<file path="src/rtl/mips_pkg.sv">
// Shared encodings for the iterative multiply/divide unit of the MIPS pipeline.
// Op and state encodings plus small decode helpers used by the sequencer and its step logic.
package mips_pkg;

    typedef enum logic [1:0] {
        MD_MULT  = 2'b00,
        MD_MULTU = 2'b01,
        MD_DIV   = 2'b10,
        MD_DIVU  = 2'b11
    } mdOp_t;

    typedef enum logic [1:0] {
        MD_IDLE = 2'b00,
        MD_RUN  = 2'b01,
        MD_FIN  = 2'b10
    } mdState_t;

    function automatic logic isDivOp(input mdOp_t op);
        return (op == MD_DIV) || (op == MD_DIVU);
    endfunction

    function automatic logic isSignedOp(input mdOp_t op);
        return (op == MD_MULT) || (op == MD_DIV);
    endfunction

endpackage

</file>
<file path="src/rtl/muldiv_ctrl_if.sv">
// Execute/Decode-side bundle between the pipeline and the multiply/divide sequencer.
// The pipeline side is the master; the sequencer is the slave.
interface muldiv_ctrl_if #(
    parameter int WIDTH = 32
);
    logic             StartE;
    logic [1:0]       OpE;
    logic             MtHiE;
    logic             MtLoE;
    logic [WIDTH-1:0] SrcAE;
    logic [WIDTH-1:0] SrcBE;
    logic             FlushE;
    logic             HiLoReadD;
    logic             StallMD;
    logic             Busy;
    logic [WIDTH-1:0] HI;
    logic [WIDTH-1:0] LO;
    logic             DivZero;

    modport master (
        output StartE, OpE, MtHiE, MtLoE, SrcAE, SrcBE, FlushE, HiLoReadD,
        input  StallMD, Busy, HI, LO, DivZero
    );

    modport slave (
        input  StartE, OpE, MtHiE, MtLoE, SrcAE, SrcBE, FlushE, HiLoReadD,
        output StallMD, Busy, HI, LO, DivZero
    );
endinterface

</file>
<file path="src/rtl/muldiv_iter.sv">
// One radix-2 iteration: shift-add for multiply, restoring trial-subtract for divide.
// Accumulator holds {upper, lower}: {partial product, multiplier} or {remainder, quotient}.
module muldiv_iter
    import mips_pkg::*;
#(
    parameter int WIDTH = 32
) (
    input  mdOp_t              op,
    input  logic [2*WIDTH-1:0] acc,
    input  logic [WIDTH-1:0]   operand,
    output logic [2*WIDTH-1:0] accNext
);

    logic [WIDTH:0]   addSum;
    logic [WIDTH:0]   remShift;
    logic [WIDTH-1:0] diffLow;
    logic             trialOk;

    // NOTE: every signal assigned in a combinational block gets a default first, so no latch is inferred.
    always_comb begin
        addSum   = {1'b0, acc[2*WIDTH-1:WIDTH]} + (acc[0] ? {1'b0, operand} : '0);
        remShift = acc[2*WIDTH-1:WIDTH-1];
        trialOk  = (remShift >= {1'b0, operand});
        // A successful trial leaves a remainder below the divisor, so the low WIDTH bits are exact.
        diffLow  = remShift[WIDTH-1:0] - operand;
        accNext  = '0;
        if (isDivOp(op)) begin
            if (trialOk) begin
                accNext = {diffLow, acc[WIDTH-2:0], 1'b1};
            end else begin
                accNext = {remShift[WIDTH-1:0], acc[WIDTH-2:0], 1'b0};
            end
        end else begin
            accNext = {addSum, acc[WIDTH-1:1]};
        end
    end

endmodule

</file>
<file path="src/rtl/muldiv_ctrl.sv">
// Sequencer for the iterative MULT/MULTU/DIV/DIVU unit and the HI/LO pair.
// Owns the IDLE->RUN->FIN FSM, iteration counter, sign handling, HI/LO writes and stall request.
module muldiv_ctrl
    import mips_pkg::*;
#(
    parameter int WIDTH = 32
) (
    input logic         clk,
    input logic         rst_n,
    muldiv_ctrl_if.slave md
);

    localparam int CNT_W = (WIDTH > 1) ? $clog2(WIDTH) : 1;

    mdState_t           state;
    mdState_t           stateNext;
    mdOp_t              opIn;
    mdOp_t              opR;
    logic               accept;
    logic               mtWrite;
    logic               busy;
    logic               signedIn;
    logic               aNeg;
    logic               bNeg;
    logic               signA;
    logic               signB;
    logic               finDivZero;
    logic [WIDTH-1:0]   absA;
    logic [WIDTH-1:0]   absB;
    logic [WIDTH-1:0]   operandR;
    logic [WIDTH-1:0]   quot;
    logic [WIDTH-1:0]   rem;
    logic [WIDTH-1:0]   resHi;
    logic [WIDTH-1:0]   resLo;
    logic [WIDTH-1:0]   hiR;
    logic [WIDTH-1:0]   loR;
    logic               divZeroR;
    logic [2*WIDTH-1:0] acc;
    logic [2*WIDTH-1:0] accNext;
    logic [2*WIDTH-1:0] prodFixed;
    logic [CNT_W-1:0]   count;

    assign opIn     = mdOp_t'(md.OpE);
    assign accept   = (state == MD_IDLE) && md.StartE && !md.FlushE;
    // StartE alongside MTHI/MTLO never comes from the decoder; if it does, the op wins.
    assign mtWrite  = (state == MD_IDLE) && !md.FlushE && !md.StartE;
    assign signedIn = isSignedOp(opIn);
    assign aNeg     = signedIn && md.SrcAE[WIDTH-1];
    assign bNeg     = signedIn && md.SrcBE[WIDTH-1];
    assign absA     = aNeg ? -md.SrcAE : md.SrcAE;
    assign absB     = bNeg ? -md.SrcBE : md.SrcBE;

    // State register
    // NOTE: sequential state is updated only with non-blocking assignments.
    always_ff @(posedge clk) begin
        if (!rst_n) begin
            state <= MD_IDLE;
        end else begin
            state <= stateNext;
        end
    end

    // Next-state logic
    always_comb begin
        stateNext = state;
        case (state)
            MD_IDLE: if (accept) stateNext = MD_RUN;
            MD_RUN:  if (count == '0) stateNext = MD_FIN;
            MD_FIN:  stateNext = MD_IDLE;
            default: stateNext = MD_IDLE;
        endcase
    end

    // Output logic
    always_comb begin
        busy       = (state != MD_IDLE);
        md.Busy    = busy;
        md.StallMD = busy && (md.HiLoReadD || md.StartE || md.MtHiE || md.MtLoE);
    end

    // NOTE: the iteration datapath has no reset; it is always loaded on accept before the FSM looks at it.
    always_ff @(posedge clk) begin
        if (accept) begin
            opR   <= opIn;
            signA <= aNeg;
            signB <= bNeg;
            count <= CNT_W'(WIDTH - 1);
            if (isDivOp(opIn)) begin
                acc      <= {{WIDTH{1'b0}}, absA};
                operandR <= absB;
            end else begin
                acc      <= {{WIDTH{1'b0}}, absB};
                operandR <= absA;
            end
        end else if (state == MD_RUN) begin
            acc   <= accNext;
            count <= count - 1'b1;
        end
    end

    muldiv_iter #(
        .WIDTH(WIDTH)
    ) uIter (
        .op      (opR),
        .acc     (acc),
        .operand (operandR),
        .accNext (accNext)
    );

    // Sign correction on the unsigned magnitudes; negation wraps modulo the field width.
    always_comb begin
        prodFixed  = (signA ^ signB) ? -acc : acc;
        quot       = acc[WIDTH-1:0];
        rem        = acc[2*WIDTH-1:WIDTH];
        finDivZero = isDivOp(opR) && (operandR == '0);
        resHi      = prodFixed[2*WIDTH-1:WIDTH];
        resLo      = prodFixed[WIDTH-1:0];
        if (isDivOp(opR)) begin
            // With a zero divisor the remainder path reproduces the dividend magnitude.
            resHi = signA ? -rem : rem;
            if (finDivZero) begin
                resLo = '1;
            end else begin
                resLo = (signA ^ signB) ? -quot : quot;
            end
        end
    end

    always_ff @(posedge clk) begin
        if (!rst_n) begin
            hiR      <= '0;
            loR      <= '0;
            divZeroR <= 1'b0;
        end else if (state == MD_FIN) begin
            hiR      <= resHi;
            loR      <= resLo;
            divZeroR <= finDivZero;
        end else begin
            if (accept) divZeroR <= 1'b0;
            if (mtWrite && md.MtHiE) hiR <= md.SrcAE;
            if (mtWrite && md.MtLoE) loR <= md.SrcAE;
        end
    end

    assign md.HI      = hiR;
    assign md.LO      = loR;
    assign md.DivZero = divZeroR;

endmodule

</file>
<file path="src/flat_wrapper.sv">
// flat-port wrapper written by rule: the top's interface ports become plain ports
module muldiv_ctrl_flat import mips_pkg::*;
#(
    parameter int WIDTH = 32
)
  (clk, rst_n, md_StartE, md_OpE, md_MtHiE, md_MtLoE, md_SrcAE, md_SrcBE, md_FlushE, md_HiLoReadD, md_StallMD, md_Busy, md_HI, md_LO, md_DivZero);
  muldiv_ctrl_if #(.WIDTH(WIDTH)) md_i ();
  input logic clk;
  input logic rst_n;
  input wire logic [$bits(md_i.StartE)-1:0] md_StartE;
  input wire logic [$bits(md_i.OpE)-1:0] md_OpE;
  input wire logic [$bits(md_i.MtHiE)-1:0] md_MtHiE;
  input wire logic [$bits(md_i.MtLoE)-1:0] md_MtLoE;
  input wire logic [$bits(md_i.SrcAE)-1:0] md_SrcAE;
  input wire logic [$bits(md_i.SrcBE)-1:0] md_SrcBE;
  input wire logic [$bits(md_i.FlushE)-1:0] md_FlushE;
  input wire logic [$bits(md_i.HiLoReadD)-1:0] md_HiLoReadD;
  output wire logic [$bits(md_i.StallMD)-1:0] md_StallMD;
  output wire logic [$bits(md_i.Busy)-1:0] md_Busy;
  output wire logic [$bits(md_i.HI)-1:0] md_HI;
  output wire logic [$bits(md_i.LO)-1:0] md_LO;
  output wire logic [$bits(md_i.DivZero)-1:0] md_DivZero;
  assign md_i.StartE = md_StartE;
  assign md_i.OpE = md_OpE;
  assign md_i.MtHiE = md_MtHiE;
  assign md_i.MtLoE = md_MtLoE;
  assign md_i.SrcAE = md_SrcAE;
  assign md_i.SrcBE = md_SrcBE;
  assign md_i.FlushE = md_FlushE;
  assign md_i.HiLoReadD = md_HiLoReadD;
  assign md_StallMD = md_i.StallMD;
  assign md_Busy = md_i.Busy;
  assign md_HI = md_i.HI;
  assign md_LO = md_i.LO;
  assign md_DivZero = md_i.DivZero;
  muldiv_ctrl #(.WIDTH(WIDTH)) u_core (.clk(clk), .rst_n(rst_n), .md(md_i));
endmodule
</file>
<file path="config.mk">
export PLATFORM = ihp-sg13g2
export DESIGN_NAME = muldiv_ctrl_flat
export DESIGN_NICKNAME = d
export VERILOG_FILES = /design/src/rtl/mips_pkg.sv /design/src/rtl/muldiv_ctrl_if.sv /design/src/rtl/muldiv_iter.sv /design/src/rtl/muldiv_ctrl.sv /design/src/flat_wrapper.sv
export SDC_FILE = /design/constraint.sdc
export NUM_CORES = 1
export LEC_CHECK = 0
export BUFFER_PORTS_ARGS = -buffer_cell sg13g2_buf_2
export CORE_ASPECT_RATIO = 0.7
export CORE_UTILIZATION = 60
export DETAILED_ROUTE_END_ITERATION = 12
export GPL_TIMING_DRIVEN = 0
export PLACE_DENSITY = 0.8
export SLEW_MARGIN = 20
export SYNTH_ARGS = -nofsm -noshare
export SYNTH_HDL_FRONTEND = slang
export SYNTH_HIERARCHICAL = 1
export SYNTH_SLANG_ARGS = --single-unit
</file>
<file path="constraint.sdc">
create_clock -name clk -period 7.33 [get_ports clk]
set_input_delay 1.0995 -clock clk [delete_from_list [all_inputs] [get_ports clk]]
set_output_delay 1.0995 -clock clk [all_outputs]
set_load 0.03 [all_outputs]
</file>
# Word-level counts from Yosys, hierarchy flattened
# Index checks and enable logic that the tools add are counted.
# totals
input_bits	73
word_cells	80
out_inout_bits	67
ff_bits	172
# classes
magnitude_cmp	1
reduce_logical	28
n_eq_ne	8
bitwise_logic	1
mux	24
addsub	8
# op_table
operator	n
$mux 32	14
$mux 64	5
$neg 32->32	4
$neg 64->64	1
$add 32x33->33	1
$ge 33x32->1	1
$logic_not 32->1	1
$sub 32x32->32	1
$eq 2x2->1 const B	5
$logic_and 1x1->1	10
$reduce_bool 2->1	5
$logic_or 1x1->1	6
$logic_not 5->1	1
$sub 5x1->5 const B	1
$logic_not 2->1	2
$mux 2	2
$ne 2x1->1 const B	2
$pmux 2 s2	1
$eq 2x1->1 const B	1
$logic_not 1->1	2
$mux 1	2
$reduce_and 2->1	1
$xor 1x1->1	1

# Longest topological paths before layout
# Gate-level depths: netlist of the first run.
# depth
word_depth	6
depth_mapped	20
depth_no_buf	16

# Hierarchy
# The synthesis of the first run kept the hierarchy.
# modules_own_cells
mod	instances	area_per_inst_um2	cells_per_inst
muldiv_ctrl	1	21059.2	1460
muldiv_iter	1	10446.2	1040

# Least setup slack after synthesis of the first run
# Ideal clock, no wire load.
# synth_path
path_type	input port to output port
from	input port md_StartE
to	output port md_StallMD
slack_ns	4.854
path_stages	2
t_arrival_ns	1.376
n_path_buf	0
cell_sequence	nor4_1 nor2_1
# synth_via
elab_chain_cells	4
# synth_lines
item	line_no	source
from (decl)	flat_wrapper.sv:10	input wire logic [$bits(md_i.StartE)-1:0] md_StartE;
$logic_or 1x1->1 (3 in a row)	muldiv_ctrl.sv:78	md.StallMD = busy && (md.HiLoReadD || md.StartE || md.MtHiE || md.MtLoE);
$logic_and 1x1->1	muldiv_ctrl.sv:78	
to (decl)	flat_wrapper.sv:18	output wire logic [$bits(md_i.StallMD)-1:0] md_StallMD;
# Every way passes these cells.

# Final worst setup path of the first run
# layout_path
from	register u_core.operandR[3]
to	register u_core.acc[43]
# layout_via
elab_chain_cells	5
elab_cells_between_ends	8
cone_classes	2 x add/sub; 1 x order compare; 5 x mux
# layout_lines
item	line_no	source
from (decl)	muldiv_ctrl.sv:30	logic [WIDTH-1:0] operandR;
from (signal assigned)	muldiv_ctrl.sv:90	operandR <= absB;
from (signal assigned)	muldiv_ctrl.sv:93	operandR <= absA;
$mux 32 (tied with other cells)	muldiv_iter.sv:21	addSum = {1'b0, acc[2*WIDTH-1:WIDTH]} + (acc[0] ? {1'b0, operand} : '0);
$add 32x33->33 / $mux 64 (equally long branches)	muldiv_iter.sv:21, muldiv_iter.sv:28	
$mux 64 (*)	muldiv_iter.sv:27	if (isDivOp(op)) begin
via u_core.accNext[43]	muldiv_ctrl.sv:39	logic [2*WIDTH-1:0] accNext;
$mux 64 (*)	muldiv_ctrl.sv:95	end else if (state == MD_RUN) begin
$mux 64 (*)	muldiv_ctrl.sv:83	if (accept) begin
to (signal assigned)	muldiv_ctrl.sv:89	acc <= {{WIDTH{1'b0}}, absA};
to (signal assigned)	muldiv_ctrl.sv:92	acc <= {{WIDTH{1'b0}}, absB};
to (signal assigned)	muldiv_ctrl.sv:96	acc <= accNext;
to (decl)	muldiv_ctrl.sv:38	logic [2*WIDTH-1:0] acc;
# Mark *: on every way through the listed nets, which the timed path passes. The rest lies on a longest branch. The select of a mux whose other input is x is not followed.
# A chain may end at the register's enable or synchronous reset.

==> results of run 1 <==
==> placed cells by master, fill, tap and decap left out, types with 68 or more instances in the layout <==
cell / n
buf_2: 163
nor2_1: 191
inv_1: 91
a21oi_1: 218
xor2_1: 68
dfrbpq_1: 171
mux2_1: 71
xnor2_1: 160
nand3_1: 78
tiehi: 171
nor3_1: 68
nand2_1: 261
o21ai_1: 288
nand2b_1: 95
a22oi_1: 92
buf_1: 348
==> worst paths after layout <==
kind / from / end / slack [ps] / cells past startpoint
max: u_core/operandR[3] / u_core/acc[43] / 3610 / 21
min: u_core/operandR[2] / u_core/operandR[2] / 300 / 2
max reg2reg: u_core/operandR[3] / u_core/acc[43] / 3610 / 21
min reg2reg: u_core/operandR[2] / u_core/operandR[2] / 300 / 2
==> cell type report <==
cell class | instances | share of cell area
clock inverters | 11 | 0.00164
multi-input cells | 1993 | 0.561
flip-flops and latches | 171 | 0.230
clock buffers | 49 | 0.0413
plain buffers | 253 | 0.0599
tie cells | 171 | 0.0340
repair buffers | 278 | 0.0610
inverters | 80 | 0.0119
==> state kept, by name, summed over array words and instances (netlist names) <==
register / count
u_core/opR: 1
u_core/count: 5
u_core/md.HI: 32
u_core/md.DivZero: 1
u_core/signA: 1
u_core/acc: 64
u_core/md.LO: 32
u_core/operandR: 32
u_core/signB: 1
u_core/state: 2
==> per-layer routing <==
layer / vias up / part of all wire
Metal2: 9524 / 0.39
Metal5: - / 0.033
Metal3: 1517 / 0.49
Metal4: 189 / 0.090
Metal1: 9632 / -
==> critical path: cells and delay by family, from the launching register on <==
kind / cells / cell delay (ps)
compound gates: 9 / 1450
xor+xnor: 1 / 130
buf+inv: 5 / 860
flops: 1 / 260
simple gates: 6 / 890
==> power by group through the flow <==
stage / sequential (mW) / clock (mW) / combinational (mW)
after global placement: 1.63 / 0 / 1.72
after floorplan: 1.55 / 0 / 1.34
after CTS: 1.62 / 0.972 / 1.86
final: 1.63 / 0.982 / 1.93
after global routing: 1.64 / 1.01 / 2.08
after detailed placement: 1.63 / 0 / 1.85
==> through the flow <==
stage	hold WS, ps	utilization	std cells	setup WS [ps]	instance area, um^2
5_1_grt	316	0.706	3006	3390	36500
6_report	301	0.706	3006	3610	36500
2_1_floorplan	260	-	2668	4850	32700
4_1_cts	298	0.706	3006	3680	36500
3_5_place_dp	289	0.676	2946	3710	34900
3_3_place_gp	270	0.653	2782	4330	33700
==> impl_metrics.py, run 1 <==
metrics = {
    "final_layout": {
        "multi_input_area_mm2": 0.0204,
        "num-fill-cells": 2638,
        "antenna_cells": 0,
        "nets": 3070,
        "drive_above_1_share": 0.0912,
        "seq_area_mm2": 0.00838,
        "syn2layout_area_growth_pct": 16.0,
    },
    "placed_design": {
        "portBuffers": 114,
        "place_hpwl_mm": 84.3,
        "gp_congestion": 0.590,
    },
    "clocking": {
        "cts_resized": 0,
        "ctsRootBufferMaster": "buf_8",
        "clk-insertion-delay-late_ps": 380,
        "cts_buffers": 49,
        "cts_tree": "done",
        "clock-sinks": 171,
        "clkTransAtPathRegs_ps": 30,
        "cts_setup_buffers": 0,
        "ctsHoldBuffers": 0,
        "clk_path_buf_depth": 3,
        "cts_max_level": 5,
    },
    "die": {
        "start_util": 0.609,
        "fp-row-count": 50,
        "core_mm2": 0.0516,
        "die_y_um": 227,
        "ios": 140,
        "n_tap_cell": 0,
        "dieArea_mm2": 0.0699,
        "die_x_um": 309,
    },
    "drt": {
        "drt_iter0_drc": 1894,
        "viasPerCell": 6.94,
        "routedLengthmetal2_mm": 39.5,
        "wl_metal3_mm": 49.5,
        "firstDrtPassIters": 5,
        "vias": 20900,
        "wire_per_inst_um": 33.8,
        "drtAntennaViolNets": 0,
        "route.metal4.wl_mm": 9.18,
        "drc": 0,
        "drt-total-wl_mm": 102,
    },
    "worst_setup_path": {
        "critPathSlowestCell": "buf_1",
        "crit_top_cell": "o21ai_1",
        "crit_path_end_kind": "flop",
        "slowest_delay_ps": 340,
        "start_kind": "flop",
        "crit_chain": "buf_16 -> buf_1 -> nand2b_2 -> a221oi_1 -> or3_1 -> or2_2 -> o21ai_1 -> or3_1 -> a21o_1 -> buf_4 -> o21ai_1 -> a221oi_1 -> o21ai_1 -> a21oi_2 -> buf_8 -> buf_1 -> nor2_2 -> xnor2_1 -> o21ai_1 -> nand2_1 -> a21oi_1",
        "worstPathMaxFanout": 8,
        "cp.required_ps": 7580,
        "arrival_ps": 3970,
        "crit_type": "flop to flop",
    },
    "status": {
        "run_status": "complete, but fails checks",
        "violations": "fanout limit",
    },
    "timing": {
        "setup_tns_ps": 0,
        "max_slew.worst_pin.slew_ps": 552,
        "fin_crit_ps": 3720,
        "finClkSkew_ps": 9.09,
        "drv_fanout": 1,
        "finalCritPeriodShare": 0.508,
        "rsz0062_at_grt": "false",
        "setup_viol": 0,
        "hold_viol": 0,
        "fmax_ghz": 0.269,
        "slew_headroom": 0.780,
        "final_max_slew_viol_count": 0,
    },
    "global_route": {
        "grt_max_degree": 17,
        "grt_antenna_before_repair": 0,
        "overflow": 0,
        "use_metal3": 0.334,
        "grtUsageTotal": 0.185,
        "first_global_vias": 19600,
        "grt_pass1_wl_mm": 148,
        "use_metal2": 0.380,
        "grt-busiest-layer": "Metal2",
        "grtUsagemetal4": 0.0123,
    },
    "synthesis": {
        "synth_area_mm2": 0.0314,
        "netlist_instances": 2498,
        "ys_warn_count": 5,
        "syn_avg_cell_area_um2": 12.6,
    },
    "run": {
        "maxCapViolCount": 0,
    },
    "power_and_ir_drop": {
        "netSwitchingFraction": 0.371,
        "p_per_area_mw_per_mm2": 125,
        "power.internal_mw": 2.86,
        "power.switching_mw": 1.69,
        "p_comb_frac": 0.425,
        "power_leakage_nw": 1130,
        "power_frac_clock": 0.216,
        "p_total_mw": 4.55,
        "seqPwrFrac": 0.359,
        "ir_drop_mv": 2.60,
    },
    "min_path": {
        "hold_class": "flop to flop",
    },
}
Power figures use the tool's default switching activity.
==> run 2: changes to the inputs <==
==> constraint.sdc (replaced) <==
create_clock -name clk -period 3.8 [get_ports clk]
set_input_delay 0.57 -clock clk [delete_from_list [all_inputs] [get_ports clk]]
set_output_delay 0.57 -clock clk [all_outputs]
set_load 0.03 [all_outputs]
==> run 2 against run 1 <==
The run still ends with fanout limit unresolved. Register-to-register slack got worse by 3400 ps. Core utilization hardly changed. Clock power rose by 92%. Sequential cell count did not move. Via count about the same. Sequential share of layout area about the same. First-iteration DRC count is the same. Critical path type unchanged. Critical endpoint is now u_core/acc[51].
==> impl_metrics.py, run 2 (same netlist as run 1, synthesis figures left out) <==
metrics = {
    "final_layout": {
        "seq_area_mm2": 0.00838,
        "layout_commonest_cell": "buf_1",
        "layout_common_cells": "346 x buf_1, 288 x o21ai_1, 261 x nand2_1, 218 x a21oi_1, 191 x nor2_1",
        "fin_area_mm2": 0.0365,
        "antenna_cells": 0,
        "largest_register": "u_core/acc",
        "largest_reg_flops": 64,
        "drive_above_1_share": 0.0918,
        "num-fill-cells": 2636,
        "multi_input_area_mm2": 0.0204,
        "fin_util": 0.706,
        "syn2layout_area_growth_pct": 16.0,
        "nets": 3070,
    },
    "timing": {
        "fin_hold_ws_ps": 302,
        "final_max_slew_viol_count": 0,
        "fin_ws_ps": 230,
        "rsz0062_at_grt": "false",
        "setup_viol": 0,
        "hold_viol": 0,
        "drv_fanout": 1,
        "max_slew.worst_pin.slew_ps": 561,
        "slew_headroom": 0.776,
        "setup_tns_ps": 0,
        "finClkSkew_ps": 10.7,
        "finalCritPeriodShare": 0.939,
        "fmax_ghz": 0.280,
        "fin_crit_ps": 3570,
    },
    "clocking": {
        "cts_buffers": 49,
        "clkTransAtPathRegs_ps": 30,
        "cts_tree": "done",
        "cts_setup_buffers": 0,
        "clk-insertion-delay-late_ps": 380,
        "clk_path_buf_depth": 3,
        "ctsRootBufferMaster": "buf_8",
        "clock-sinks": 171,
        "cts_max_level": 5,
    },
    "worst_setup_path": {
        "worstPathMaxFanout": 8,
        "crit_type": "flop to flop",
        "ff2ff_path_depth": 21,
        "cp.required_ps": 4050,
        "start_kind": "flop",
        "crit_path_end_kind": "flop",
        "arrival_ps": 3820,
    },
    "die": {
        "n_tap_cell": 0,
        "start_util": 0.609,
        "ios": 140,
        "dieArea_mm2": 0.0699,
        "fp-row-count": 50,
        "core_mm2": 0.0516,
        "die_x_um": 309,
        "die_y_um": 227,
    },
    "placed_design": {
        "post_dp_cell_area_mm2": 0.0349,
        "place_hpwl_mm": 84.3,
        "gp_congestion": 0.590,
        "portBuffers": 114,
        "dp_slack_ps": 178,
    },
    "power_and_ir_drop": {
        "seqPwrFrac": 0.359,
        "p_comb_frac": 0.425,
        "power_frac_clock": 0.216,
        "power.switching_mw": 3.26,
        "ir_drop_mv": 5.09,
        "power.internal_mw": 5.51,
        "netSwitchingFraction": 0.371,
        "p_per_area_mw_per_mm2": 241,
        "power_leakage_nw": 1130,
    },
    "drt": {
        "firstDrtPassIters": 6,
        "drtAntennaViolNets": 0,
        "route.metal4.wl_mm": 9.12,
        "drc": 0,
        "viasPerCell": 6.95,
        "drt_iter0_drc": 1894,
        "routedLengthmetal2_mm": 39.6,
        "wl_metal3_mm": 49.4,
        "drt-total-wl_mm": 102,
        "wire_per_inst_um": 33.8,
        "vias": 20900,
    },
    "status": {
        "run_status": "complete, but fails checks",
        "violations": "fanout limit",
    },
    "global_route": {
        "overflow": 0,
        "grt_antenna_before_repair": 0,
        "grt_pass1_wl_mm": 148,
        "grtUsageTotal": 0.185,
        "grt_max_degree": 17,
        "first_global_vias": 19600,
    },
    "run": {
        "maxCapViolCount": 0,
    },
    "min_path": {
        "whs_path_depth": 2,
        "hold_class": "flop to flop",
    },
}
## run 2: power by group through the flow
stage	logic, mW	clock network (mW)	registers, mW
5_1_grt	4.01	1.96	3.16
3_5_place_dp	3.57	0	3.15
6_report	3.73	1.89	3.15
3_3_place_gp	3.32	0	3.14
4_1_cts	3.59	1.87	3.13
2_1_floorplan	2.59	0	2.99
## run 2: worst max-delay path, stage by stage (launching register included)
cell,delay (ps)
dfrbpq_1,260
buf_16,110
buf_1,150
nand2b_2,140
a221oi_1,100
or3_1,190
or2_2,150
o21ai_1,310
or3_1,200
a21o_1,120
buf_4,100
o21ai_1,80
a221oi_1,200
o21ai_1,130
a21oi_2,260
buf_8,150
buf_1,280
nor2_2,110
xnor2_1,120
a21oi_1,130
nand2_1,80
a21oi_1,70
## run 2: stage by stage
step / instances / total power [mW]
after floorplan: 2668 / 5.59
after global placement: 2782 / 6.46
after detailed placement: 2946 / 6.72
after CTS: 3006 / 8.60
after global routing: 3006 / 9.13
final: 3006 / 8.77
## run 2: repair_timing
action / CTS / global route
endpoints found under the setup margin: 0 / 6
hold buffers: 0 / 0
resized for setup: 0 / 2
## run 2: final cells by class
| cell class | instances | share of cell area |
|---|---|---|
| clock buffers | 49 | 0.0412 |
| clock inverters | 11 | 0.00164 |
| repair buffers | 278 | 0.0611 |
| flip-flops and latches | 171 | 0.230 |
| plain buffers | 253 | 0.0599 |
| multi-input cells | 1993 | 0.560 |
| inverters | 80 | 0.0119 |
| tie cells | 171 | 0.0340 |
## run 2: final timing paths
| kind | startpoint | endpoint | slack [ps] |
|---|---|---|---|
| worst max-delay path | u_core/operandR[3] | u_core/acc[51] | 230 |
| worst min-delay path | u_core/operandR[2] | u_core/operandR[2] | 300 |
| worst max register to register | u_core/operandR[3] | u_core/acc[51] | 230 |
| worst min register to register | u_core/operandR[2] | u_core/operandR[2] | 300 |
## run 2: layer usage
| metal | part of all wire | vias to the layer above | global-route usage |
|---|---|---|---|
| Metal4 | 0.090 | 190 | 0.0123 |
| Metal5 | 0.035 | - | 0.0158 |
| Metal3 | 0.49 | 1530 | 0.334 |
| Metal2 | 0.39 | 9522 | 0.380 |
| Metal1 | - | 9635 | - |
